### src/rtl/reg_writeback_queue.sv
// In-order writeback queue feeding the register file write port, with a
// combinational hazard/forwarding lookup over every write not yet committed.
module reg_writeback_queue #(
    parameter int unsigned REG_NUM  = 32,
    parameter int unsigned REG_SIZE = 32,
    parameter int unsigned DEPTH    = 4
) (
    input  logic                       clk,
    input  logic                       rst,
    input  logic                       in_valid,
    output logic                       in_ready,
    input  logic [$clog2(REG_NUM)-1:0] in_rd,
    input  logic [REG_SIZE-1:0]        in_data,
    output logic [$clog2(REG_NUM)-1:0] write_reg,
    output logic [REG_SIZE-1:0]        write_data,
    output logic                       reg_write,
    input  logic [$clog2(REG_NUM)-1:0] chk_reg_1,
    input  logic [$clog2(REG_NUM)-1:0] chk_reg_2,
    output logic                       chk_hit_1,
    output logic                       chk_hit_2,
    output logic [REG_SIZE-1:0]        fwd_data_1,
    output logic [REG_SIZE-1:0]        fwd_data_2,
    output logic [$clog2(DEPTH):0]     count,
    output logic                       empty
);

    localparam int unsigned AW = $clog2(REG_NUM);
    localparam int unsigned PW = $clog2(DEPTH);
    localparam int unsigned CW = PW + 1;

    logic [AW-1:0]       rd_mem_q   [DEPTH];
    logic [REG_SIZE-1:0] data_mem_q [DEPTH];
    logic [PW-1:0]       wr_ptr_q, rd_ptr_q;
    logic [CW-1:0]       count_q, count_d;
    logic                reg_write_q;
    logic [AW-1:0]       write_reg_q;
    logic [REG_SIZE-1:0] write_data_q;
    logic                push, pop;

    assign in_ready = (count_q != CW'(DEPTH));
    // Writes to x0 are accepted but never enter the queue.
    assign push     = in_valid && in_ready && (in_rd != '0);
    assign pop      = (count_q != '0);

    always_comb begin
        count_d = count_q;
        if (push && !pop) begin
            count_d = count_q + 1'b1;
        end else if (!push && pop) begin
            count_d = count_q - 1'b1;
        end
    end

    always_ff @(posedge clk) begin
        if (rst) begin
            wr_ptr_q     <= '0;
            rd_ptr_q     <= '0;
            count_q      <= '0;
            reg_write_q  <= 1'b0;
            write_reg_q  <= '0;
            write_data_q <= '0;
        end else begin
            count_q     <= count_d;
            reg_write_q <= pop;
            if (push) begin
                wr_ptr_q <= wr_ptr_q + 1'b1;
            end
            if (pop) begin
                write_reg_q  <= rd_mem_q[rd_ptr_q];
                write_data_q <= data_mem_q[rd_ptr_q];
                rd_ptr_q     <= rd_ptr_q + 1'b1;
            end
        end
    end

    // Storage needs no reset; validity is tracked by count_q and the pointers.
    always_ff @(posedge clk) begin
        if (!rst && push) begin
            rd_mem_q[wr_ptr_q]   <= in_rd;
            data_mem_q[wr_ptr_q] <= in_data;
        end
    end

    // Scan oldest to youngest so the youngest match wins; output stage is older than all.
    function automatic logic [REG_SIZE:0] lookup(input logic [AW-1:0] chk);
        logic                hit;
        logic [REG_SIZE-1:0] data;
        logic [PW-1:0]       idx;
        hit  = 1'b0;
        data = '0;
        idx  = '0;
        if (chk != '0) begin
            if (reg_write_q && (write_reg_q == chk)) begin
                hit  = 1'b1;
                data = write_data_q;
            end
            for (int i = 0; i < int'(DEPTH); i++) begin
                idx = rd_ptr_q + PW'(i);
                if ((CW'(i) < count_q) && (rd_mem_q[idx] == chk)) begin
                    hit  = 1'b1;
                    data = data_mem_q[idx];
                end
            end
        end
        return {hit, data};
    endfunction

    assign {chk_hit_1, fwd_data_1} = lookup(chk_reg_1);
    assign {chk_hit_2, fwd_data_2} = lookup(chk_reg_2);

    assign write_reg  = write_reg_q;
    assign write_data = write_data_q;
    assign reg_write  = reg_write_q;
    assign count      = count_q;
    assign empty      = (count_q == '0) && !reg_write_q;

endmodule
### config.mk
export PLATFORM = asap7
export DESIGN_NAME = reg_writeback_queue
export DESIGN_NICKNAME = d
export VERILOG_FILES = /design/src/rtl/reg_writeback_queue.sv
export SDC_FILE = /design/constraint.sdc
export NUM_CORES = 1
export LEC_CHECK = 0
export BUFFER_PORTS_ARGS = -buffer_cell BUFx2_ASAP7_75t_R
export CAP_MARGIN = 10
export CORE_ASPECT_RATIO = 2
export CORE_MARGIN = 2.5
export CORE_UTILIZATION = 35
export CORNER = TC
export DETAILED_ROUTE_END_ITERATION = 12
export GPL_TIMING_DRIVEN = 0
export SLEW_MARGIN = 15
export SYNTH_ARGS = -nofsm -noshare
export SYNTH_HDL_FRONTEND = slang
export SYNTH_SLANG_ARGS = --single-unit
### constraint.sdc
# times in ps, capacitances in fF
create_clock -name clk -period 1050 [get_ports clk]
set_clock_uncertainty 10 [all_clocks]
set_input_delay 262.5 -clock clk [delete_from_list [all_inputs] [get_ports clk]]
set_output_delay 262.5 -clock clk [all_outputs]
set_load 10 [all_outputs]
==> results.sh <==
export IMPL_coreArea_um2=687
export IMPL_hold_violations=0
export IMPL_use_m4_pct=2.92
export IMPL_timing_rr_end="data_mem_q[3][12]"
export IMPL_peakVddDrop_v=0.00229
export IMPL_clock_sinks=195
export IMPL_cts_tree="done"
export IMPL_rows=137
export IMPL_reg2reg_slack_ps=636
export IMPL_multi_input_comb_area_um2=165
export IMPL_die_h_um=42.3
export IMPL_status="finished clean"
export IMPL_dr_pass1_iters=4
export IMPL_powerDensity_nw_per_um2=4390
export IMPL_yosys_area_top_type="DFFHQNx1"
export IMPL_finalMaxSlewViolations=0
export IMPL_cts_setup_buffers=0
export IMPL_async_flop_share_pct=0
export IMPL_seq_area_frac_synth_pct=23.3
export IMPL_rsz0062_at_grt="no"
export IMPL_rr_startpoint="count[1]"
export IMPL_ys_types=42
export IMPL_clock_path_buffers=2
export IMPL_finalWeightedCongestion=0.692
export IMPL_cts_resized=0
export IMPL_hold_path_class="reg -> reg"
export IMPL_setup_worst_path_end_class="output port"
export IMPL_grt_use_total_pct=11.8
export IMPL_fmaxAchievable_ghz=1.07
export IMPL_p_leak_nw=260
export IMPL_final_nets=2409
export IMPL_top_register="data_mem_q"
export IMPL_io_buffers=153
export IMPL_root_buffer="BUFx8"
export IMPL_power_mw=1.20
export IMPL_hpwl_um=8610
export IMPL_drc=0
export IMPL_period_minus_slack_ps=937
export IMPL_synthCells=2187
export IMPL_period_share_pct=89.2
export IMPL_grt_pass1_wl_um=13800
export IMPL_slew_headroom_pct=59.5
export IMPL_synth_area_per_cell_um2=0.111
export IMPL_n_fill_cell=3670
export IMPL_regArea_um2=56.9
export IMPL_grt_util_m2_pct=18.5
export IMPL_avgViaCountPerCell=8.49
export IMPL_setup_violations=0
export IMPL_drt_iter0_markers=523
export IMPL_cts_clk_slew_worst_paths_ps=17
export IMPL_critical_path_max_fanout=10
export IMPL_cts_buffers=17
export IMPL_gr_usage_m3_pct=27.1
export IMPL_diodes=0
export IMPL_ys_seq_elements=195
export IMPL_netlist_area_leader_share_pct=23.3
export IMPL_num_vias=22500
export IMPL_hold_depth=1
export IMPL_clk_latency_ps=94
export IMPL_drive_gt1_share_pct=40.0
export IMPL_ys_flop_type="DFFHQNx1"
export IMPL_worst_ep_arrival_time_ps=664
export IMPL_gr_total_overflow=0
export IMPL_reg2regPathDepth=10
export IMPL_die_area_um2=1000
export IMPL_critPathRequiredTime_ps=778
export IMPL_wire_per_inst_um=3.87
export IMPL_critPathKind="in -> out"
export IMPL_cap_violations=0
export IMPL_worstHoldStart="write_reg[4]"
export IMPL_drt_total_wl_um=10200
export IMPL_initial_core_util_pct=35.4
export IMPL_ant_nets=0
export IMPL_largest_register_ffs=128
export IMPL_grt_pass1_vias=20100
export IMPL_start_kind="input pin"
export IMPL_worst_pin_slew_ps=130
export IMPL_synth_nets=2237
export IMPL_busiest_layer="M3"
export IMPL_netlist_top_cells_area="DFFHQNx1 (23%), AO21x1 (13%), OA211x2 (9.5%)"
export IMPL_cts_hold_buffers=0
export IMPL_area_growth_pct=11.7
export IMPL_grt_max_degree=21
export IMPL_cts_max_level=4
export IMPL_synth_cell_area_um2=244
export IMPL_dieWidth_um=23.7
export IMPL_tns_ps=0
export IMPL_holdPathEnd="write_reg[4]"
export IMPL_io_pins=159
export IMPL_ys_warn_count=1
power breakdown:
part           switching, mW  internal (mW)
Combinational          0.282          0.251
Sequential            0.0935          0.326
Clock                  0.111          0.132
cells in the final DEF, fill, tap and decap left out, types with 19 or more instances in the layout:
cell,synthesis,final
NOR2x1,226,226
DFFHQNx1,195,195
OA22x2,22,22
AO21x1,348,348
OA211x2,199,199
OR3x1,65,65
AO22x1,22,22
XNOR2x2,26,26
AND2x2,129,129
BUFx2,167,320
OA21x2,128,128
NAND2x1,195,195
INVx1,148,148
BUFx3,19,19
AOI21x1,47,47
OR2x2,37,37
AND3x1,63,63
OAI21x1,37,37
synth_stat cells, drive strengths merged (17+ instances only):
| library cell | number |
|---|---|
| AND3 | 63 |
| AND2 | 129 |
| OAI21 | 37 |
| OR2 | 37 |
| OR3 | 65 |
| AOI21 | 47 |
| DFFHQN | 195 |
| AO22 | 22 |
| NOR2 | 226 |
| NAND2 | 195 |
| OA211 | 199 |
| OA21 | 128 |
| OA22 | 22 |
| NOR3 | 17 |
| XNOR2 | 26 |
| INV | 150 |
| BUF | 193 |
| AO21 | 350 |
per-stage QoR:
step	instance area [um^2]	utilization [%]	instances	hold slack [ps]	setup slack, ps
3_5_place_dp	263	38.2	2614	58.5	129
2_1_floorplan	244	-	2187	55.3	185
5_1_grt	272	39.6	2646	63.7	113
6_report	272	39.6	2646	58.9	113
3_3_place_gp	263	38.2	2614	58.7	127
4_1_cts	272	39.6	2646	59.2	128
routing by layer:
layer,up-vias,wire length [um]
M7,-,81
M6,16,3
M5,18,1050
M4,376,965
M3,1757,5510
M2,12400,2620
M1,7950,-
worst max path at each step:
stage	to	startpoint	slack [ps]
final	fwd_data_2[28]	chk_reg_2[0]	113
after global routing	fwd_data_2[27]	chk_reg_2[0]	113
after CTS	fwd_data_2[28]	chk_reg_2[0]	128
after detailed placement	fwd_data_2[28]	chk_reg_2[0]	129
after global placement	fwd_data_2[28]	chk_reg_2[0]	127
after floorplan	fwd_data_1[13]	chk_reg_1[0]	185
critical path, cell delays in order:
cell	delay [ps]
BUFx2	29
INVx1	38
XNOR2x2	44
AO221x1	35
AOI221x1	51
NOR2x1	42
BUFx2	42
OA211x2	45
OA21x2	27
BUFx2	37
kinds of logic (layout without fill, tap and decap cells):
group | Yosys count | after routing | synth area share, %
and+or+nand+nor | 761 | 761 | 28.2
xor gates and xnor gates | 35 | 35 | 2.30
buffers and inverters | 343 | 528 | 8.77
DFF | 195 | 195 | 23.3
AOI/OAI and AO/OA | 853 | 853 | 37.4
final cells by class:
class	count	area share (%)
clock buffers	20	2.20
well taps	274	2.94
multi-input cells	1649	60.8
repair buffers	153	4.10
clock inverters	12	1.27
inverters	150	2.42
flip-flops and latches	195	20.9
plain buffers	193	5.43
Note: power is estimated with default switching activity, not from simulation.
